<file path="config.mk">
export PLATFORM = ihp-sg13g2
export DESIGN_NAME = wb_write_queue
export DESIGN_NICKNAME = d
export VERILOG_FILES = /design/src/rtl/mips_pkg.sv /design/src/rtl/wb_fifo.sv /design/src/rtl/wb_write_queue.sv
export SDC_FILE = /design/constraint.sdc
export NUM_CORES = 1
export LEC_CHECK = 0
export ABC_CLOCK_PERIOD_IN_PS = 1500
export BUFFER_PORTS_ARGS = -buffer_cell sg13g2_buf_1
export CAP_MARGIN = 10
export CORE_MARGIN = 22
export CORE_UTILIZATION = 40
export CTS_BUF_LIST = sg13g2_buf_8 sg13g2_buf_16
export DETAILED_ROUTE_END_ITERATION = 16
export SKIP_CTS_REPAIR_TIMING = 1
export SLEW_MARGIN = 15
export SYNTH_ARGS = -nofsm -noshare
export SYNTH_HDL_FRONTEND = slang
export SYNTH_SLANG_ARGS = --single-unit
</file>
<file path="constraint.sdc">
create_clock -name clk -period 1.5 [get_ports clk]
set_clock_uncertainty 0.05 [all_clocks]
set_input_delay 0.15 -clock clk [delete_from_list [all_inputs] [get_ports clk]]
set_output_delay 0.15 -clock clk [all_outputs]
set_load 0.05 [all_outputs]
</file>
<file path="src/rtl/mips_pkg.sv">
// Shared constants and types for the register-file write path.
package mips_pkg;

  localparam int DATA_W = 32;
  localparam int ADDR_W = 5;

  localparam logic [ADDR_W-1:0] REG_ZERO = '0;

  typedef struct packed {
    logic [ADDR_W-1:0] dst;
    logic [DATA_W-1:0] data;
  } wb_entry;

endpackage

</file>
<file path="src/rtl/wb_fifo.sv">
// Generic DEPTH-entry FIFO; exposes every slot in age order (0 = oldest)
// so the owner can search pending entries.
module wb_fifo #(
  parameter int WIDTH = 37,
  parameter int DEPTH = 4,
  localparam int PW = $clog2(DEPTH),
  localparam int CW = PW + 1
) (
  input  logic                         clk,
  input  logic                         rst,
  input  logic                         push,
  input  logic [WIDTH-1:0]             push_data,
  input  logic                         pop,
  output logic [WIDTH-1:0]             head,
  output logic [CW-1:0]                count,
  output logic                         full,
  output logic                         empty,
  output logic [DEPTH-1:0]             tap_valid,
  output logic [DEPTH-1:0][WIDTH-1:0]  tap_data
);

  logic [WIDTH-1:0] mem [DEPTH];
  logic [PW-1:0]    wr_ptr;
  logic [PW-1:0]    rd_ptr;
  logic             do_push;
  logic             do_pop;

  assign full    = (count == CW'(DEPTH));
  assign empty   = (count == '0);
  assign do_push = push & ~full;
  assign do_pop  = pop & ~empty;
  assign head    = mem[rd_ptr];

  // Pointers wrap naturally at DEPTH; count disambiguates full from empty.
  always_ff @(posedge clk or negedge rst) begin
    if (!rst) begin
      wr_ptr <= '0;
      rd_ptr <= '0;
      count  <= '0;
      for (int i = 0; i < DEPTH; i++) mem[i] <= '0;
    end else begin
      if (do_push) begin
        mem[wr_ptr] <= push_data;
        wr_ptr      <= wr_ptr + PW'(1);
      end
      if (do_pop) rd_ptr <= rd_ptr + PW'(1);
      if (do_push && !do_pop)      count <= count + CW'(1);
      else if (!do_push && do_pop) count <= count - CW'(1);
    end
  end

  always_comb begin
    for (int i = 0; i < DEPTH; i++) begin
      tap_data[i]  = mem[rd_ptr + PW'(i)];
      tap_valid[i] = (CW'(i) < count);
    end
  end

endmodule

</file>
<file path="src/rtl/wb_write_queue.sv">
// Buffers ALU and load results and drains them one per cycle into the
// register-file write port, with forwarding of still-pending values.
module wb_write_queue #(
  parameter int DATA_W = mips_pkg::DATA_W,
  parameter int ADDR_W = mips_pkg::ADDR_W,
  parameter int DEPTH  = 4,
  localparam int CW = $clog2(DEPTH) + 1
) (
  input  logic              clk,
  input  logic              rst,
  input  logic              ld_valid,
  output logic              ld_ready,
  input  logic [ADDR_W-1:0] ld_reg,
  input  logic [DATA_W-1:0] ld_data,
  input  logic              alu_valid,
  output logic              alu_ready,
  input  logic [ADDR_W-1:0] alu_reg,
  input  logic [DATA_W-1:0] alu_data,
  input  logic              wb_stall,
  output logic              RegisterWrite,
  output logic [ADDR_W-1:0] writeRegister,
  output logic [DATA_W-1:0] writeBack,
  input  logic [ADDR_W-1:0] fwd_reg1,
  input  logic [ADDR_W-1:0] fwd_reg2,
  output logic              fwd_hit1,
  output logic              fwd_hit2,
  output logic [DATA_W-1:0] fwd_data1,
  output logic [DATA_W-1:0] fwd_data2,
  output logic [CW-1:0]     count,
  output logic              full,
  output logic              empty
);

  localparam int EW = ADDR_W + DATA_W;
  localparam logic [ADDR_W-1:0] REG_ZERO = ADDR_W'(mips_pkg::REG_ZERO);

  logic                      ld_fire;
  logic                      alu_fire;
  logic                      push;
  logic                      pop;
  logic [EW-1:0]             push_data;
  logic [EW-1:0]             head;
  logic [DEPTH-1:0]          tap_valid;
  logic [DEPTH-1:0][EW-1:0]  tap_data;

  // Load wins arbitration; writes to r0 complete the handshake but are dropped.
  assign ld_ready  = ~full;
  assign alu_ready = ~full & ~ld_valid;
  assign ld_fire   = ld_valid & ld_ready;
  assign alu_fire  = alu_valid & alu_ready;
  assign push      = (ld_fire && ld_reg != REG_ZERO) || (alu_fire && alu_reg != REG_ZERO);
  assign push_data = ld_valid ? {ld_reg, ld_data} : {alu_reg, alu_data};
  assign pop       = ~empty & ~wb_stall;

  wb_fifo #(
    .WIDTH (EW),
    .DEPTH (DEPTH)
  ) u_fifo (
    .clk       (clk),
    .rst       (rst),
    .push      (push),
    .push_data (push_data),
    .pop       (pop),
    .head      (head),
    .count     (count),
    .full      (full),
    .empty     (empty),
    .tap_valid (tap_valid),
    .tap_data  (tap_data)
  );

  always_ff @(posedge clk or negedge rst) begin
    if (!rst) begin
      RegisterWrite <= 1'b0;
      writeRegister <= '0;
      writeBack     <= '0;
    end else begin
      RegisterWrite <= pop;
      if (pop) begin
        writeRegister <= head[EW-1 -: ADDR_W];
        writeBack     <= head[DATA_W-1:0];
      end
    end
  end

  // Later matches override earlier ones, so the youngest entry wins.
  function automatic logic [DATA_W:0] lookup(input logic [ADDR_W-1:0] idx);
    logic [DATA_W:0] res;
    res = '0;
    if (RegisterWrite && writeRegister == idx) res = {1'b1, writeBack};
    for (int i = 0; i < DEPTH; i++) begin
      if (tap_valid[i] && tap_data[i][EW-1 -: ADDR_W] == idx)
        res = {1'b1, tap_data[i][DATA_W-1:0]};
    end
    if (idx == REG_ZERO) res = '0;
    return res;
  endfunction

  always_comb begin
    {fwd_hit1, fwd_data1} = lookup(fwd_reg1);
    {fwd_hit2, fwd_data2} = lookup(fwd_reg2);
  end

endmodule

</file>
==> results of run 1 <==
## flip-flops by register name (all words and copies together), names as in the netlist
register       count
writeRegister      5
writeBack         32
u_fifo.count       3
RegisterWrite      1
u_fifo.rd_ptr      2
u_fifo.mem       148
u_fifo.wr_ptr      2
## worst register-to-register path, delay by kind of cell (launching register included)
family                 cells  stage delay, ps
buffers and inverters      9             790
flip-flops                 1             190
AO/OA/AOI/OAI              2             190
AND/OR/NAND/NOR            4             250
## path summary, 6_finish.rpt
path	start	endpoint	depth (start not counted)
setup / recovery	u_fifo.rd_ptr[0]$_DFFE_PN0P_	fwd_data2[21]	11
hold / removal	wb_stall	u_fifo.count[0]$_DFFE_PN0P_	3
setup reg to reg	u_fifo.count[0]$_DFFE_PN0P_	u_fifo.mem[143]$_DFFE_PN0P_	15
hold reg to reg	u_fifo.mem[94]$_DFFE_PN0P_	u_fifo.mem[94]$_DFFE_PN0P_	2
max in group asynchronous	rst	u_fifo.count[1]$_DFFE_PN0P_	4
min in group asynchronous	rst	u_fifo.mem[20]$_DFFE_PN0P_	3
## cells by family after synthesis
| kind of cell | Yosys count | synth area share |
|---|---|---|
| AOI/OAI and AO/OA | 391 | 0.151 |
| and+or+nand+nor | 387 | 0.130 |
| buffers and inverters | 185 | 0.101 |
| muxes | 317 | 0.234 |
| DFF | 193 | 0.354 |
| xor gates and xnor gates | 55 | 0.0299 |
## final cells by class
type | instances | area, um^2
multi-input combinational | 1150 | 15000
clock inverter | 3 | 16.3
sequential | 193 | 9460
inverter | 4 | 27.2
clock buffer | 49 | 1500
fill | 3471 | 30200
timing repair buffer | 738 | 9970
## metrics by stage
stage          hold WS (ps)  total power, mW  setup WS (ps)
2_1_floorplan           197             24.8           -378
3_3_place_gp            232             30.6           -600
3_5_place_dp            238             31.2           -617
4_1_cts               -17.7             36.1          -1070
5_1_grt              0.0107             40.6          -1100
6_report               31.0             38.8           -945
## power by group
group,total [mW],internal [mW],switching [mW]
Sequential,11.7,10.3,1.39
Combinational,22.3,11.8,10.5
Clock,4.83,3.17,1.65
## placed cells by master (no fill, tap or decap), drive strengths merged
cell         Yosys  routed
buf            181     786
nor2b            4       4
nor3            40      40
a22oi           97      97
nand2          120     120
or4              1       1
a21o            34      34
or2              5       5
mux2           293     293
dfrbpq         193     193
a21oi           82      82
nand4            5       5
xnor2           28      28
nand3            6       6
a221oi          34      34
inv              4       7
o21ai          144     144
xor2            27      27
nand3b           2       2
nor2           112     112
mux4            24      24
or3              3       3
nand2b          37      37
and4             2       2
and2            41      41
nor4             9       9
dlygate4sd3      0       1
## routing by layer
metal / track usage / vias to the layer above / wire length (um)
Metal3: 0.152 / 498 / 30100
Metal4: 0.00684 / 9 / 3780
Metal5: 0 / - / 72
Metal1: - / 6899 / -
Metal2: 0.226 / 6482 / 35400
==> flow_metrics.py, run 1 <==
metrics = {
    "synthesis": {
        "netlist_area_um2": 26700,
        "synth_top_area_share": 0.354,
        "syn_nets": 1617,
        "yosysUniqueCellTypes": 38,
        "yosysMostFrequentCell": "mux2_1",
        "yosys.area.top_type": "dfrbpq_1",
        "synth_common_cells": "mux2_1, dfrbpq_1, o21ai_1",
        "synth-seq-cells": 193,
        "yosysSeqAreaShare": 0.354,
        "synthFlopType": "dfrbpq_1",
        "syn_inst": 1528,
        "yosysWarnings": 1,
        "syn_area_per_cell_um2": 17.5,
        "yosys-top-cells-area": "dfrbpq_1, mux2_1, o21ai_1, a22oi_1, mux4_1",
    },
    "global_routing": {
        "grt.total_usage": 0.0940,
        "antenna_found_initial": 0,
        "first_global_vias": 13800,
        "grt_pass1_wl_um": 99100,
        "gr-total-overflow": 0,
        "grt_max_degree": 17,
    },
    "critical_path": {
        "reg2reg_setup_slack_ps": -120,
        "end_kind": "output pin",
        "cp_max_fo": 8,
        "cp.required_ps": 1300,
        "critical_path_arrival_ps": 2240,
        "worst-setup-path-type": "reg2out",
        "cpPeakStageDelay_ps": 290,
        "path_delay_family": "simple AND/OR/NAND/NOR gates",
        "cp_num_buf_inv": 4,
        "path_cells": "buf_2, mux4_1, xor2_1, nor4_2, a21oi_2, buf_2, buf_8, a221oi_1, nor3_2, nand2b_2, buf_8",
        "crit_path_start_kind": "flip-flop",
        "cp_slowest_cell": "mux4_1",
    },
    "clocking": {
        "ctsLongestPathBuffers": 3,
        "cts_tree": "built",
        "numCtsBuffers": 49,
        "cts-root-buf": "buf_8",
        "clock_sinks": 193,
        "cts_max_level": 5,
        "clkTransAtPathRegs_ps": 30,
        "clock_latency_ps": 380,
    },
    "drt": {
        "routedWlPerCell_um": 32.5,
        "vias": 13900,
        "drtAntennaViolNets": 0,
        "routed_wl_um": 69400,
        "dr.pass1.iters": 5,
        "drt_iter0_markers": 982,
        "viasPerCell": 6.50,
        "remaining_drc_errors": 0,
    },
    "placed_design": {
        "gp_congestion": 0.569,
        "dp_hpwl_um": 54200,
        "port_buffers": 199,
        "place_area_um2": 31600,
        "dpl.cell_count": 2011,
    },
    "sta": {
        "slew_viol_final": 0,
        "maxSlewHeadroom": 0.863,
        "setup_tns_ps": -64090,
        "finalSetupViolCount": 175,
        "drv_fanout": 1,
        "rsz0062_at_grt": "yes",
        "hold_viol": 0,
        "tightest_slew_ps": 344,
        "timing.fmax_mhz": 409,
        "period_share": 1.63,
        "fin_ws_ps": -945,
        "fin_crit_ps": 2440,
    },
    "power": {
        "p_per_area_nw_per_um2": 1080,
        "p_leak_nw": 2260,
        "vdd_drop_max_uv": 26200,
    },
    "floorplanning": {
        "core_um2": 66300,
        "die-area_um2": 91400,
        "die_w_um": 302,
        "num_tap_cells": 0,
        "ioPinCount": 200,
        "die_height_um": 302,
        "rows": 68,
        "initial_utilization": 0.403,
    },
    "finish": {
        "diodes": 0,
        "drive_above_1_share": 0.256,
        "finish.utilization": 0.544,
        "area_growth_pct": 35.0,
        "fin_area_um2": 36000,
        "nets": 2225,
        "final-instance-count-excl-fill": 2137,
    },
    "hold_path": {
        "hp-class": "in2reg",
    },
    "outcome": {
        "status": "complete, but fails checks",
        "violations": "fanout limit, setup timing",
    },
    "flow_run": {
        "drv_cap": 0,
    },
}
Power figures use the tool's default switching activity.
==> run 2, diff against run 1 <==
--- a/config.mk
+++ b/config.mk
@@ -5,13 +5,16 @@
 export SDC_FILE = /design/constraint.sdc
 export NUM_CORES = 1
 export LEC_CHECK = 0
-export ABC_CLOCK_PERIOD_IN_PS = 1500
+export ABC_CLOCK_PERIOD_IN_PS = 2120
 export BUFFER_PORTS_ARGS = -buffer_cell sg13g2_buf_1
 export CAP_MARGIN = 10
+export CELL_PAD_IN_SITES_DETAIL_PLACEMENT = 0
+export CELL_PAD_IN_SITES_GLOBAL_PLACEMENT = 1
 export CORE_MARGIN = 22
 export CORE_UTILIZATION = 40
 export CTS_BUF_LIST = sg13g2_buf_8 sg13g2_buf_16
 export DETAILED_ROUTE_END_ITERATION = 16
+export PLACE_DENSITY_LB_ADDON = 0.1
 export SKIP_CTS_REPAIR_TIMING = 1
 export SLEW_MARGIN = 15
 export SYNTH_ARGS = -nofsm -noshare
==> constraint.sdc (replaced) <==
create_clock -name clk -period 2.12 [get_ports clk]
set_clock_uncertainty 0.05 [all_clocks]
set_input_delay 0.212 -clock clk [delete_from_list [all_inputs] [get_ports clk]]
set_output_delay 0.212 -clock clk [all_outputs]
set_load 0.05 [all_outputs]
==> run 2 against run 1 <==
Effect of this change: the flow still finishes with violations (fanout limit, setup timing); die area did not move; largest power group unchanged; highest routed layer unchanged; clock-buffer cell count is the same; largest cell class unchanged; global-route usage fell by 0.089 points; clock power decreased by 30%.
==> flow_metrics.py, run 2 (synthesized netlist as in run 1, its figures left out) <==
metrics = {
    "floorplanning": {
        "die_w_um": 302,
        "rows": 68,
        "die-area_um2": 91400,
        "die_height_um": 302,
        "initial_utilization": 0.403,
        "num_tap_cells": 0,
        "core_um2": 66300,
        "ioPinCount": 200,
    },
    "finish": {
        "nets": 2009,
        "drive_above_1_share": 0.174,
        "largest_registers": "u_fifo.mem (148), writeBack (32), writeRegister (5)",
        "area_growth_pct": 19.8,
        "regMostFlops": "u_fifo.mem",
        "largest_register_ffs": 148,
        "diodes": 0,
        "finish.utilization": 0.483,
        "layout_common_cells": "buf_1, mux2_1, dfrbpq_1",
        "layout_commonest_cell": "buf_1",
    },
    "clocking": {
        "cts_max_level": 5,
        "clock_latency_ps": 380,
        "clock_sinks": 193,
        "cts-root-buf": "buf_8",
        "cts_tree": "built",
        "ctsLongestPathBuffers": 3,
        "numCtsBuffers": 49,
        "clkTransAtPathRegs_ps": 30,
    },
    "power": {
        "pwr-share-comb": 0.524,
        "intPower_mw": 15.9,
        "vdd_drop_max_uv": 9700,
        "swShare": 0.353,
        "power_frac_seq": 0.338,
        "pwr-share-clk": 0.138,
        "p_leak_nw": 2380,
        "power.total_mw": 24.6,
        "p_per_area_nw_per_um2": 770,
        "p_sw_mw": 8.70,
    },
    "global_routing": {
        "grt_max_degree": 17,
        "antenna_found_initial": 0,
        "first_global_vias": 13400,
        "gr-total-overflow": 0,
        "grt.total_usage": 0.0931,
        "grt_pass1_wl_um": 97000,
    },
    "sta": {
        "rsz0062_at_grt": "yes",
        "drv_fanout": 1,
        "tightest_slew_ps": 384,
        "timing.fmax_mhz": 400,
        "slew_viol_final": 0,
        "fin_crit_ps": 2500,
        "fin_ws_ps": -378,
        "maxSlewHeadroom": 0.847,
        "whs_ps": 79.0,
        "period_share": 1.18,
        "setup_tns_ps": -19350,
        "finalSetupViolCount": 66,
        "hold_viol": 0,
    },
    "drt": {
        "dr.pass1.iters": 4,
        "drtAntennaViolNets": 0,
        "remaining_drc_errors": 0,
        "vias": 12600,
        "drt_iter0_markers": 549,
        "routedWlPerCell_um": 34.3,
        "viasPerCell": 6.55,
        "routed_wl_um": 65800,
    },
    "critical_path": {
        "cp_max_fo": 6,
        "rr_startpoint": "u_fifo.count[1]$_DFFE_PN0P_",
        "end_kind": "output pin",
        "cp.required_ps": 1860,
        "crit_path_start_kind": "flip-flop",
        "critical_path_arrival_ps": 2240,
        "worst-setup-path-type": "reg2out",
        "startpoint": "u_fifo.rd_ptr[0]$_DFFE_PN0P_",
    },
    "placed_design": {
        "pre_cts_slack_ps": -97.8,
        "port_buffers": 199,
        "gp_congestion": 0.537,
        "dp_hpwl_um": 53800,
    },
    "hold_path": {
        "hp-class": "in2reg",
        "min_from": "wb_stall",
    },
    "flow_run": {
        "drv_cap": 0,
    },
    "outcome": {
        "status": "complete, but fails checks",
        "violations": "fanout limit, setup timing",
    },
}
## run 2: cell types whose count changed in the layout (fill, tap and decap cells not counted), sizes merged
cell / before / now
inv: 7 / 5
buf: 786 / 571
dlygate4sd3: 1 / 0
## run 2: through the flow
step                      area, um^2  instances
after floorplan                26700       1528
after global placement         29600       1837
after detailed placement       29600       1838
after CTS                      31100       1888
after global routing           32000       1919
final                          32000       1919
## run 2: critical path: stages (launching register included)
cell and delay, ps:
dfrbpq_2 240, buf_8 100, mux4_1 270, xor2_1 130, nor4_2 190, and2_2 200, buf_8 110, buf_1 80
a22oi_1 70, a21o_1 120, o21ai_1 150, buf_2 130, buf_8 80
## run 2: layout make-up
type	count	area, um^2
clock inverters	1	5.44
fillers	3923	34300
clock buffers	49	1500
multi-input cells	1150	14700
repair buffers	522	6280
inverters	4	21.8
flip-flops and latches	193	9460
## run 2: metal layers
layer	vias to the layer above	GRT usage	wire length [um]	part of all wire
Metal4	2	0.000617	1120	0.017
Metal2	5916	0.215	33600	0.51
Metal5	-	0	29	0.00044
Metal1	6464	-	-	-
Metal3	180	0.162	31100	0.47
## run 2: final timing paths
kind / end / slack [ps] / depth (start not counted)
max in group asynchronous: u_fifo.mem[37]$_DFFE_PN0P_ / 1140 / 4
worst min-delay path: u_fifo.count[0]$_DFFE_PN0P_ / 80 / 3
worst max register to register: u_fifo.mem[101]$_DFFE_PN0P_ / 430 / 8
worst min register to register: u_fifo.mem[29]$_DFFE_PN0P_ / 240 / 2
min in group asynchronous: writeBack[7]$_DFFE_PN0P_ / 330 / 2
worst max-delay path: fwd_data1[5] / -380 / 12
## run 2: power by group through the flow
stage | clock network (mW) | logic [mW] | registers [mW]
after floorplan | 0 | 9.03 | 8.46
after global placement | 0 | 12.4 | 8.32
after detailed placement | 0 | 12.5 | 8.36
after CTS | 3.44 | 12.5 | 8.32
after global routing | 3.59 | 13.8 | 8.50
final | 3.39 | 12.9 | 8.32
==> run 3, diff against run 2 <==
--- a/config.mk
+++ b/config.mk
@@ -5,7 +5,7 @@
 export SDC_FILE = /design/constraint.sdc
 export NUM_CORES = 1
 export LEC_CHECK = 0
-export ABC_CLOCK_PERIOD_IN_PS = 2120
+export ABC_CLOCK_PERIOD_IN_PS = 3200
 export BUFFER_PORTS_ARGS = -buffer_cell sg13g2_buf_1
 export CAP_MARGIN = 10
 export CELL_PAD_IN_SITES_DETAIL_PLACEMENT = 0
==> constraint.sdc (replaced) <==
create_clock -name clk -period 3.2 [get_ports clk]
set_clock_uncertainty 0.05 [all_clocks]
set_input_delay 0.32 -clock clk [delete_from_list [all_inputs] [get_ports clk]]
set_output_delay 0.32 -clock clk [all_outputs]
set_load 0.05 [all_outputs]
==> run 3 against run 2 <==
Effect of this change: the run ends with fanout limit unresolved; critical path depth down 1; flip-flop and latch count is the same; sequential power fell by 34%; via count shrank 3.7%; clock-buffer cell count unchanged; combinational power fell by 39%; register-to-register slack gained 770 ps; die area stayed put; sequential share of layout area up 2.0 points; global-route usage fell by 0.12 points; clock power fell by 33%.
==> flow_metrics.py, run 3 (synthesized netlist as in run 1, its figures left out) <==
metrics = {
    "outcome": {
        "status": "complete, but fails checks",
        "violations": "fanout limit",
    },
    "clocking": {
        "clock_latency_ps": 380,
        "cts_tree": "built",
        "clock_sinks": 193,
        "ctsLongestPathBuffers": 3,
        "cts_max_level": 5,
        "numCtsBuffers": 49,
        "clkTransAtPathRegs_ps": 30,
        "cts-root-buf": "buf_8",
    },
    "finish": {
        "regMostFlops": "u_fifo.mem",
        "drive_above_1_share": 0.107,
        "largest_registers": "u_fifo.mem (148), writeBack (32), writeRegister (5)",
        "area_growth_pct": 12.1,
        "regArea_um2": 9450,
        "largest_register_ffs": 148,
        "layout_common_cells": "buf_1, mux2_1, dfrbpq_1",
        "multi_input_area_um2": 14500,
        "layout_commonest_cell": "buf_1",
        "fill_cells": 4008,
        "nets": 1923,
        "diodes": 0,
    },
    "drt": {
        "vias": 12100,
        "routedWlPerCell_um": 35.3,
        "drtAntennaViolNets": 0,
        "routed_wl_um": 64600,
        "wirelength_metal2_um": 31900,
        "viasPerCell": 6.60,
        "remaining_drc_errors": 0,
        "drt_iter0_markers": 507,
        "dr.pass1.iters": 4,
        "wl_metal4_um": 1500,
        "wl_metal3_um": 31300,
    },
    "critical_path": {
        "cp_slowest_cell": "and4_1",
        "critical_path_arrival_ps": 2660,
        "end_kind": "output pin",
        "cpPeakStageDelay_ps": 300,
        "worst-setup-path-type": "reg2out",
        "crit_path_start_kind": "flip-flop",
        "cp_max_fo": 8,
        "path_cells": "buf_2, mux4_1, or2_1, a221oi_1, and4_1, buf_1, buf_1, a221oi_1, nor3_2, nand2b_1, buf_8",
        "cp.required_ps": 2830,
    },
    "floorplanning": {
        "ioPinCount": 200,
        "rows": 68,
        "num_tap_cells": 0,
        "core_um2": 66300,
        "die_w_um": 302,
        "die-area_um2": 91400,
        "die_height_um": 302,
        "initial_utilization": 0.403,
    },
    "global_routing": {
        "grt_pass1_wl_um": 95500,
        "grt_max_degree": 17,
        "antenna_found_initial": 0,
        "first_global_vias": 13000,
        "grt.total_usage": 0.0919,
        "gr-total-overflow": 0,
    },
    "sta": {
        "rsz0062_at_grt": "no",
        "drv_fanout": 1,
        "hold_viol": 0,
        "fin_crit_ps": 3030,
        "tightest_slew_ps": 673,
        "maxSlewHeadroom": 0.732,
        "timing.fmax_mhz": 330,
        "slew_viol_final": 0,
        "finalSetupViolCount": 0,
        "setup_tns_ps": 0,
        "period_share": 0.946,
    },
    "placed_design": {
        "gp_congestion": 0.536,
        "dp_hpwl_um": 52800,
        "port_buffers": 199,
    },
    "power": {
        "vdd_drop_max_uv": 13800,
        "power.total_mw": 15.7,
        "p_leak_nw": 2470,
        "p_per_area_nw_per_um2": 524,
    },
    "hold_path": {
        "hp-class": "in2reg",
    },
    "flow_run": {
        "drv_cap": 0,
    },
}
run 3: changes by cell type in the layout (fill, tap and decap cells not counted), moves of 8 or more:
cell / before / now
buf_1: 323 / 337
buf_16: 24 / 16
buf_2: 48 / 22
buf_4: 26 / 8
buf_8: 150 / 102
nand2b_1: 15 / 36
nand2b_2: 22 / 1
nor2_1: 101 / 110
nor2_2: 11 / 2
run 3: worst paths after layout:
check | start | cells after the start | slack (ps) | to
setup / recovery | u_fifo.rd_ptr[0]$_DFFE_PN0P_ | 11 | 170 | fwd_data2[7]
hold / removal | wb_stall | 3 | 190 | u_fifo.count[0]$_DFFE_PN0P_
setup reg to reg | u_fifo.rd_ptr[0]$_DFFE_PN0P_ | 7 | 1200 | writeBack[7]$_DFFE_PN0P_
hold reg to reg | u_fifo.mem[4]$_DFFE_PN0P_ | 2 | 240 | u_fifo.mem[4]$_DFFE_PN0P_
max in group asynchronous | rst | 5 | 1920 | u_fifo.mem[111]$_DFFE_PN0P_
min in group asynchronous | rst | 2 | 440 | u_fifo.mem[16]$_DFFE_PN0P_
run 3: report_power, final:
| group | total [mW] | internal, mW | switching, mW |
|---|---|---|---|
| registers | 5.51 | 4.84 | 0.671 |
| logic | 7.89 | 3.74 | 4.15 |
| clock network | 2.26 | 1.49 | 0.776 |
| total | 15.7 | 10.1 | 5.59 |
run 3: final cells by class:
type | instances | share of cell area
multi-input cells | 1150 | 0.486
flip-flops and latches | 193 | 0.316
repair buffers | 436 | 0.147
clock buffers | 49 | 0.0503
inverters | 4 | 0.000728
clock inverters | 1 | 0.000182
run 3: through the flow:
step           hold WS (ps)  setup slack (ps)   util  std cells  cell area (um^2)
5_1_grt                 164              8.06  0.451       1833             29900
3_5_place_dp            238               491  0.428       1781             28400
6_report                193               174  0.451       1833             29900
4_1_cts                 156              61.0  0.451       1831             29900
3_3_place_gp            232               531  0.428       1781             28400
2_1_floorplan           222              1030      -       1528             26700
run 3: critical path, delay by kind of cell (launching register included):
kind	cells	cell delay (ps)
flip-flops	1	260
AND/OR/NAND/NOR	4	630
multiplexers	1	290
buffers and inverters	4	780
AO/OA/AOI/OAI	2	310
run 3: per-layer routing:
metal   track usage  vias to the layer above  part of all wire
Metal3        0.162                      164              0.48
Metal2        0.205                     5660              0.49
Metal1            -                     6278                 -
Metal4      0.00503                        0             0.023
Metal5            0                        -                 0
